<file path="config.mk">
export PLATFORM = asap7
export DESIGN_NAME = matrix_data_mem
export DESIGN_NICKNAME = d
export VERILOG_FILES = /design/src/rtl/mm_pkg.sv /design/src/rtl/mem_fill_ctrl.sv /design/src/rtl/matrix_data_mem.sv
export SDC_FILE = /design/constraint.sdc
export NUM_CORES = 2
export LEC_CHECK = 0
export BUFFER_PORTS_ARGS = -buffer_cell BUFx2_ASAP7_75t_R
export CAP_MARGIN = 20
export CORE_MARGIN = 1
export CORE_UTILIZATION = 57
export CORNER = WC
export CTS_CLUSTER_DIAMETER = 40
export DETAILED_ROUTE_END_ITERATION = 6
export GPL_TIMING_DRIVEN = 0
export PLACE_DENSITY = 0.78
export SETUP_SLACK_MARGIN = 5.0
export SYNTH_ARGS = -nofsm -noshare
export SYNTH_HDL_FRONTEND = slang
export SYNTH_HIERARCHICAL = 1
export SYNTH_MINIMUM_KEEP_SIZE = 0
export SYNTH_SLANG_ARGS = --single-unit
</file>
<file path="constraint.sdc">
# times in ps, capacitances in fF
create_clock -name clk -period 610 [get_ports clk]
set_clock_uncertainty 10 [all_clocks]
set_input_delay 183 -clock clk [delete_from_list [all_inputs] [get_ports clk]]
set_output_delay 183 -clock clk [all_outputs]
set_load 1 [all_outputs]
</file>
<file path="src/rtl/mm_pkg.sv">
// mm_pkg: definitions shared by the matrix-multiplier top and its
// operand/result memories.
//   MM_DATA_W    default word width
//   MM_DEPTH     default number of matrix entries per memory
//   fill_state_e fill-engine state encoding (FILL, IDLE)
package mm_pkg;

  localparam int MM_DATA_W = 32;
  localparam int MM_DEPTH  = 100;

  typedef enum logic {
    FILL = 1'b0,
    IDLE = 1'b1
  } fill_state_e;

endpackage

</file>
<file path="src/rtl/mem_fill_ctrl.sv">
// mem_fill_ctrl: fill engine for matrix_data_mem. After reset, and after an
// accepted clear request, it walks fill_ptr from 0 to DEPTH-1. One entry is
// written per cycle, and then the engine settles in IDLE.
//
// state | meaning
// FILL  | writing INIT_VAL to mem[fill_ptr]; user accesses blocked
// IDLE  | array initialised; user reads/writes accepted
//
// Ports:
//   clk_i        clock, rising edge
//   rst_ni       asynchronous active-low reset
//   clr_req_i    refill request, honoured only in IDLE
//   busy_o       high while in FILL
//   init_done_o  high once a fill has completed, low during any fill
//   fill_we_o    array write strobe for the fill engine
//   fill_addr_o  array address written by the fill engine
//   clr_accept_o clr_req_i was taken this cycle (clears the storage flags)
module mem_fill_ctrl
  import mm_pkg::*;
#(
  parameter int DEPTH  = MM_DEPTH,
  parameter int ADDR_W = 7
) (
  input  logic              clk_i,
  input  logic              rst_ni,
  input  logic              clr_req_i,
  output logic              busy_o,
  output logic              init_done_o,
  output logic              fill_we_o,
  output logic [ADDR_W-1:0] fill_addr_o,
  output logic              clr_accept_o
);

  // The fill ends on an explicit compare with the last index, so the
  // pointer never has to wrap. This keeps a non-power-of-two DEPTH safe.
  localparam logic [ADDR_W-1:0] LAST_ADDR = ADDR_W'(DEPTH - 1);

  fill_state_e       state_q, state_d;
  logic [ADDR_W-1:0] fill_ptr_q, fill_ptr_d;
  logic              init_done_q, init_done_d;
  logic              clr_accept;

  always_ff @(posedge clk_i or negedge rst_ni) begin
    if (!rst_ni) begin
      state_q     <= FILL;
      fill_ptr_q  <= '0;
      init_done_q <= 1'b0;
    end else begin
      state_q     <= state_d;
      fill_ptr_q  <= fill_ptr_d;
      init_done_q <= init_done_d;
    end
  end

  always_comb begin
    state_d     = state_q;
    fill_ptr_d  = fill_ptr_q;
    init_done_d = init_done_q;
    clr_accept  = 1'b0;
    case (state_q)
      FILL: begin
        if (fill_ptr_q == LAST_ADDR) begin
          state_d     = IDLE;
          fill_ptr_d  = '0;
          init_done_d = 1'b1;
        end else begin
          fill_ptr_d = fill_ptr_q + 1'b1;
        end
      end
      IDLE: begin
        if (clr_req_i) begin
          state_d     = FILL;
          fill_ptr_d  = '0;
          init_done_d = 1'b0;
          clr_accept  = 1'b1;
        end
      end
      default: begin
        state_d    = FILL;
        fill_ptr_d = '0;
      end
    endcase
  end

  assign busy_o       = (state_q == FILL);
  assign init_done_o  = init_done_q;
  assign fill_we_o    = (state_q == FILL);
  assign fill_addr_o  = fill_ptr_q;
  assign clr_accept_o = clr_accept;

endmodule

</file>
<file path="src/rtl/matrix_data_mem.sv">
// matrix_data_mem: single-clock operand memory for the matrix multiplier.
// It has one write port and one read port, with a read latency of 0 or 1.
// An internal fill engine loads INIT_VAL into every entry after reset and
// on clr_req. Accesses with an address >= DEPTH set a sticky oob_err flag.
//
// Ports:
//   clk        clock, rising edge
//   rst        asynchronous active-low reset
//   clr_req    refill with INIT_VAL and clear oob_err (ignored while busy)
//   busy       fill engine running
//   init_done  fill completed, low during any fill
//   wr_en      write strobe
//   wr_addr    write address
//   wr_data    write data
//   rd_en      read strobe
//   rd_addr    read address
//   rd_data    read data (0 for an out-of-range read)
//   rd_valid   qualifies rd_data
//   oob_err    sticky out-of-range access flag
module matrix_data_mem
  import mm_pkg::*;
#(
  parameter int                DATA_W   = MM_DATA_W,
  parameter int                DEPTH    = MM_DEPTH,
  parameter int                ADDR_W   = 7,
  parameter logic [DATA_W-1:0] INIT_VAL = DATA_W'(1),
  parameter int                READ_LAT = 1
) (
  input  logic              clk,
  input  logic              rst,
  input  logic              clr_req,
  output logic              busy,
  output logic              init_done,
  input  logic              wr_en,
  input  logic [ADDR_W-1:0] wr_addr,
  input  logic [DATA_W-1:0] wr_data,
  input  logic              rd_en,
  input  logic [ADDR_W-1:0] rd_addr,
  output logic [DATA_W-1:0] rd_data,
  output logic              rd_valid,
  output logic              oob_err
);

  logic              fill_we;
  logic [ADDR_W-1:0] fill_addr;
  logic              clr_accept;

  mem_fill_ctrl #(
    .DEPTH  (DEPTH),
    .ADDR_W (ADDR_W)
  ) u_fill (
    .clk_i        (clk),
    .rst_ni       (rst),
    .clr_req_i    (clr_req),
    .busy_o       (busy),
    .init_done_o  (init_done),
    .fill_we_o    (fill_we),
    .fill_addr_o  (fill_addr),
    .clr_accept_o (clr_accept)
  );

  // The range compares are done at 32 bits, so DEPTH == 2**ADDR_W does not
  // truncate to zero.
  logic wr_in_range, rd_in_range;
  assign wr_in_range = (32'(wr_addr) < 32'(DEPTH));
  assign rd_in_range = (32'(rd_addr) < 32'(DEPTH));

  logic wr_accept, rd_accept;
  assign wr_accept = wr_en & ~busy;
  assign rd_accept = rd_en & ~busy;

  // Storage has no reset; the fill engine initialises it.
  logic [DATA_W-1:0] mem [DEPTH];

  always_ff @(posedge clk) begin
    if (fill_we) begin
      mem[fill_addr] <= INIT_VAL;
    end else if (wr_accept && wr_in_range) begin
      mem[wr_addr] <= wr_data;
    end
  end

  logic [DATA_W-1:0] rd_word;
  assign rd_word = rd_in_range ? mem[rd_addr] : '0;

  generate
    if (READ_LAT == 0) begin : g_rd_comb
      // While busy, rd_data is held at its reset value of 0. This stops it
      // from showing entries that are only partly filled.
      assign rd_data  = busy ? '0 : rd_word;
      assign rd_valid = rd_accept & rd_in_range;
    end else begin : g_rd_reg
      logic [DATA_W-1:0] rd_data_q, rd_data_d;
      logic              rd_valid_q, rd_valid_d;

      always_comb begin
        rd_data_d  = rd_data_q;
        rd_valid_d = 1'b0;
        if (rd_accept) begin
          rd_data_d  = rd_word;
          rd_valid_d = 1'b1;
        end
      end

      always_ff @(posedge clk or negedge rst) begin
        if (!rst) begin
          rd_data_q  <= '0;
          rd_valid_q <= 1'b0;
        end else begin
          rd_data_q  <= rd_data_d;
          rd_valid_q <= rd_valid_d;
        end
      end

      assign rd_data  = rd_data_q;
      assign rd_valid = rd_valid_q;
    end
  endgenerate

  logic oob_hit;
  logic oob_q, oob_d;
  assign oob_hit = (wr_accept & ~wr_in_range) | (rd_accept & ~rd_in_range);

  // An accepted clear takes priority over a simultaneous out-of-range hit.
  always_comb begin
    oob_d = oob_q;
    if (clr_accept) begin
      oob_d = 1'b0;
    end else if (oob_hit) begin
      oob_d = 1'b1;
    end
  end

  always_ff @(posedge clk or negedge rst) begin
    if (!rst) begin
      oob_q <= 1'b0;
    end else begin
      oob_q <= oob_d;
    end
  end

  assign oob_err = oob_q;

endmodule

</file>
* After elaboration in Yosys (flattened, before gate mapping)
Memories as Yosys holds them, arrays and structs flattened. Index checks and enable logic that the tools add are counted.
Word-level totals: bits in read-only memories 0, word-level logic and storage cells 47, memories kept 1, bits in writable memories 3200, flip-flop bits (word level) 43, output and inout bits 36, bits of input ports 51, bits in latches 0
Memory list:
- mem | depth 100, bits a word 32, rd ports 1, clocked after memory_dff 0, wr ports 1, RTL line matrix_data_mem.sv:73 | logic [DATA_W-1:0] mem [DEPTH];
Operators by class: bitwise operators 8, eq/ne operators 3, $add $sub $neg 1, reductions and logical operators 4, shift operators 0, order comparisons 2, $mul 0, div/mod/pow operators 0, mux-type cells 22
Operators with widths (count):
- $mux 32 | 2
- $reduce_or 32->1 | 1
- $mux 7 | 3
- $lt 7x7->1 const B | 2
- $mux 1 | 14
- $pmux 7 s2 | 1
- $add 7x1->7 const B | 1
- $eq 7x7->1 const B | 1
- $and 1x1->1 | 4
- $pmux 1 s2 | 2
- $not 1->1 | 3
- $ne 2x1->1 const B | 1
- $ne 2x2->1 const B | 1
- $reduce_and 2->1 | 1
- $reduce_bool 2->1 | 1
- $logic_and 1x1->1 | 1
- $or 1x1->1 | 1

* Logic depth before layout (Yosys ltp)
depth in word-level cells 7, depth in mapped cells 12, depth with buffers taken out 8

* Modules after synthesis
Netlist, hierarchy kept.
Modules (own cells, without submodules):
- matrix_data_mem | cells an instance 17502, instances 1, seq. area each 946.009 um2, area each 2263.049 um2
- mem_fill_ctrl | cells an instance 60, instances 1, seq. area each 3.412 um2, area each 7.888 um2

* Worst setup path after synthesis
OpenSTA, ideal clock, no wires.
path kind input to register, from input wr_addr[2], to memory mem[27][26] (netlist name), data required time 570.1 ps, cell stages on the path 11, path buffers 4, arrival time 633.4 ps, library setup time 29.9 ps, path slack -63.4 ps, cell sequence OR3x1 > AOI211x1 > BUFx6f > AOI22x1 > AO21x2 > BUFx12f > BUFx12f > NOR2x2 > BUFx6f > NAND2x1 > OAI21x1
On the way: longest elaborated chain between the ends 7, elaborated cells on any way between the ends 9, those cells by class 1 x order compare; 6 x mux; 2 x reduce/logical
RTL lines:
- start, declared | RTL line matrix_data_mem.sv:35 | input logic [ADDR_W-1:0] wr_addr,
- $lt 7x7->1 | RTL line matrix_data_mem.sv:65 | assign wr_in_range = (32'(wr_addr) < 32'(DEPTH));
- $logic_and 1x1->1 | RTL line matrix_data_mem.sv:78 | end else if (wr_accept && wr_in_range) begin
- $mux 1 | RTL line matrix_data_mem.sv:78
- $mux 1 | RTL line matrix_data_mem.sv:76 | if (fill_we) begin
- $mux 1 (not written as such) | RTL line matrix_data_mem.sv:79 | mem[wr_addr] <= wr_data;
- $reduce_or 32->1 (no source line)
- $mux 32 (no source line), or another cell as far along
- end, declared | RTL line matrix_data_mem.sv:73
Parallel ways exist; a longest one is shown, timed or not.

* Final worst setup path
from input rd_addr[5], to register g_rd_reg.rd_data_q[31], in the netlist rd_data[31]
On the way: longest elaborated chain between the ends 2, elaborated cells on any way between the ends 3, those cells by class 1 x order compare; 1 x mux; 1 x memory
RTL lines:
- start, declared | RTL line matrix_data_mem.sv:38 | input logic [ADDR_W-1:0] rd_addr,
- $mem_v2 100x32 or $lt 7x7->1 (tied branches)
- $mux 32 (*) | RTL line matrix_data_mem.sv:84 | assign rd_word = rd_in_range ? mem[rd_addr] : '0;
- end signal, assigned | RTL line matrix_data_mem.sv:110 | rd_data_q <= rd_data_d;
- end, declared | RTL line matrix_data_mem.sv:93 | logic [DATA_W-1:0] rd_data_q, rd_data_d;
Every way passes the cells marked *; elsewhere a longest branch is shown, timed or not. A chain may end at the register's enable or synchronous reset.

==> qor.csv <==
stage,metric,value,unit
outcome,status,"complete, but fails checks",
outcome,violations,"slew limit, setup timing",
sta,timing.final.crit_share,119,%
worst_hold_path,hp-class,in -> async,
worst_setup_path,worstPathMaxFanout,10,
clock_tree,cts_tree,done,
die,core,3970,um2
grt,grt_pass1_wl,167000,um
routing,wl_per_cell,7.48,um
clock_tree,clkLatencyLatePin,217,ps
die,dieArea,4240,um2
power,power_leakage,34200,nW
power,peakVddDrop,3810,uV
routing,detailroute.via_count,227000,
worst_setup_path,startpoint_type,primary input,
grt,grtUsageTotal,37.5,%
worst_setup_path,rr_worst_depth,10,
sta,layout_setup_ws,-116,ps
routing,drt-m2-wl,26100,um
worst_setup_path,worst_ep_required_time,752,ps
finish,fin_area,2530,um2
place,dp_slack,-465,ps
power,p_total,21.4,mW
synth,synth.ff_latch_count,3243,
routing,routed_wl,143000,um
grt,grt_max_degree,28,
finish,nFillCells,19500,
routing,vias_per_cell,11.9,
finish,nNetsFinal,18300,
synth,syn_area_per_cell,0.129,um2
sta,slew_violations,10,
sta,setup-violations-final,3147,
synth,synthCells,17600,
finish,area_growth,11.6,%
die,io_pins,87,
die,dieWidth,65.1,um
sta,hold_viol_final,0,
routing,postRouteAntennaNets,0,
worst_setup_path,crit_type,in -> reg,
clock_tree,cts_root_buf,BUFx16f,
finish,diodes,0,
worst_setup_path,rrSetupSlack,-84,ps
power,power_density,8430,nW/um2
place,place_congestion,0.954,
place,dpl-instance-area,2310,um2
worst_setup_path,r2r-start,u_fill/state_q,
die,initial_utilization,57.2,%
synth,ys_seq_area_share,41.8,%
die,die-height,65.1,um
routing,dr.first_iter.drc_count,11300,
sta,fin_tns_setup,-110245,ps
clock_tree,cts.reportedPaths.clkPinSlew,24,ps
synth,synth_area,2270,um2
synth,async_reset_ff_share,1.33,%
finish,layout_commonest_cell,NAND2x1,
worst_setup_path,critPathCaptureType,flip-flop,
routing,dr_wl_m3,46900,um
clock_tree,htreeDepth,4,
routing,route.m4.wl,34700,um
synth,yosysWarnings,33,
worst_setup_path,r2r_end,mem[18][22],
place,numPortBuffers,82,
routing,drt-pass1-iter-count,7,
sta,rsz0062_at_grt,true,
die,core.rowCount,233,
run,cap_violations,0,
place,dpl.hpwl,98400,um
synth,synth_cell_types,47,
grt,grt_pass1_vias,161000,
sta,final_period_minus_worst_setup_slack,726,ps
synth,ys.flop_type,DFFHQNx1,
sta,worst-slew-pin-transition,366,ps
routing,post-route-drc-count,0,
grt,grt_overflow,0,
finish,layout-drive-gt1-share,36.0,%
clock_tree,cts_sinks,3243,
clock_tree,cts_buffers,182,
sta,fmax,1380,MHz
worst_setup_path,crit_arrival,868,ps
sta,relSlewSlack,-14.4,%
clock_tree,cts_buffer_depth,4,
finish,mostFrequentLayoutCells,"NAND2x1 (3487), DFFHQNx1 (3200), OA21x2 (1787)",
==> metrics by stage <==
| step | instances | hold slack [ps] | utilization, % |
|---|---|---|---|
| floorplan | 17600 | 62.6 | - |
| global placement | 18400 | 64.5 | 58.3 |
| detailed placement | 18400 | 65.5 | 58.3 |
| CTS | 18800 | 0.514 | 62.1 |
| global route | 19100 | 14.4 | 63.9 |
| finish | 19100 | 5.64 | 63.9 |
==> cells by family (layout without fill, tap and decap cells) <==
logic type | Yosys count | count (layout) | share of synthesized area, %
simple gates | 5673 | 5684 | 22.1
compound gates | 5521 | 5521 | 27.1
flops | 3243 | 3243 | 41.8
buf+inv | 3121 | 3892 | 9.00
other cells | 2 | 43 | 0.00385
xor+xnor | 2 | 2 | 0.0141
==> power by group <==
group / total (mW) / internal [mW] / leakage, nW / switching, mW
clock: 4.80 / 2.83 / 2230 / 1.97
sequential: 9.72 / 8.38 / 9660 / 1.33
combinational: 6.83 / 3.35 / 22400 / 3.46
==> Yosys cell counts, types with 2 or more instances <==
cell type,number,area share [%]
NAND2x1,3779,15
DFFHQNx1,3200,41
OA21x2,1787,8.0
OAI21x1,1617,8.3
OA211x2,1359,7.0
BUFx2,1358,4.4
INVx1,1327,2.6
OR3x1,1190,4.6
AO21x1,421,1.6
BUFx3,286,1.1
AND2x2,227,0.87
OR2x2,143,0.55
AND3x1,122,0.47
BUFx6f,88,0.56
OR4x1,62,0.28
AOI21x1,57,0.29
NOR2x1,56,0.22
AOI211x1,55,0.42
AO33x2,53,0.34
OA33x2,48,0.31
NOR2x2,46,0.30
BUFx4f,45,0.23
DFFASRHQNx1,43,0.72
AO221x1,41,0.26
AO22x1,29,0.17
NAND2x2,22,0.14
BUFx12f,16,0.18
AO32x1,14,0.072
OA22x2,14,0.090
AND4x1,13,0.058
OAI22x1,11,0.071
OR5x1,10,0.051
AOI22x1,3,0.019
AO21x2,2,0.0090
AO222x2,2,0.015
AO22x2,2,0.013
AOI221x1,2,0.018
TIEHIx1,2,0.0039
XNOR2x2,2,0.014
==> worst max-delay path, cell delays in order <==
cell	delay [ps]
BUFx2	34
INVx1	152
BUFx2	140
BUFx2	112
AO21x1	100
AO21x1	70
AO22x1	44
==> area by class of cell <==
type	count	area, um2	area share, %
Multi-Input combinational cell	11200	1140	44.9
Sequential cell	3243	949	37.5
Buffer	1785	214	8.46
Clock buffer	288	97.4	3.84
Inverter	1328	58.3	2.30
Timing Repair Buffer	452	48.7	1.92
Tap cell	701	20.4	0.807
Clock inverter	39	6.12	0.242
Tie cell	43	1.88	0.0742
==> flip-flops by register name, indices dropped and copies added, names as in the netlist <==
name / count
mem: 3200
rd_data: 32
u_fill/fill_addr_o: 7
oob_err: 1
rd_valid: 1
u_fill/init_done_o: 1
u_fill/state_q: 1
==> how the worst max path moves through the flow <==
stage | start | to | slack, ps | depth (start not counted)
final | rd_addr[5] | rd_data[31] | -116 | 7
after floorplan | wr_addr[2] | mem[27][29] | -61 | 11
after detailed placement | rd_addr[1] | rd_data[13] | -465 | 10
after global placement | rd_addr[1] | rd_data[13] | -462 | 10
after global routing | u_fill/state_q | mem[18][16] | -50 | 11
after CTS | u_fill/state_q | mem[40][22] | -44 | 12
==> routing by layer <==
| metal | GRT usage [%] | share of wire, % | vias to the layer above |
|---|---|---|---|
| M2 | 55.3 | 18 | 110000 |
| M7 | 5.61 | 2.4 | - |
| M6 | 16.1 | 7.0 | 1501 |
| M5 | 32.7 | 15 | 5363 |
| M4 | 37.1 | 24 | 14100 |
| M1 | - | - | 60000 |
| M3 | 53.8 | 33 | 36100 |
==> what timing repair did <==
action	CTS	global route
endpoints found under the setup margin	3233	3219
hold buffers	1	0
hold endpoints to repair	16	0
setup buffers	70	190
resized for setup	1967	1424
gates cloned	24	92
pin swaps	37	54
(Power assumes the default switching activity.)
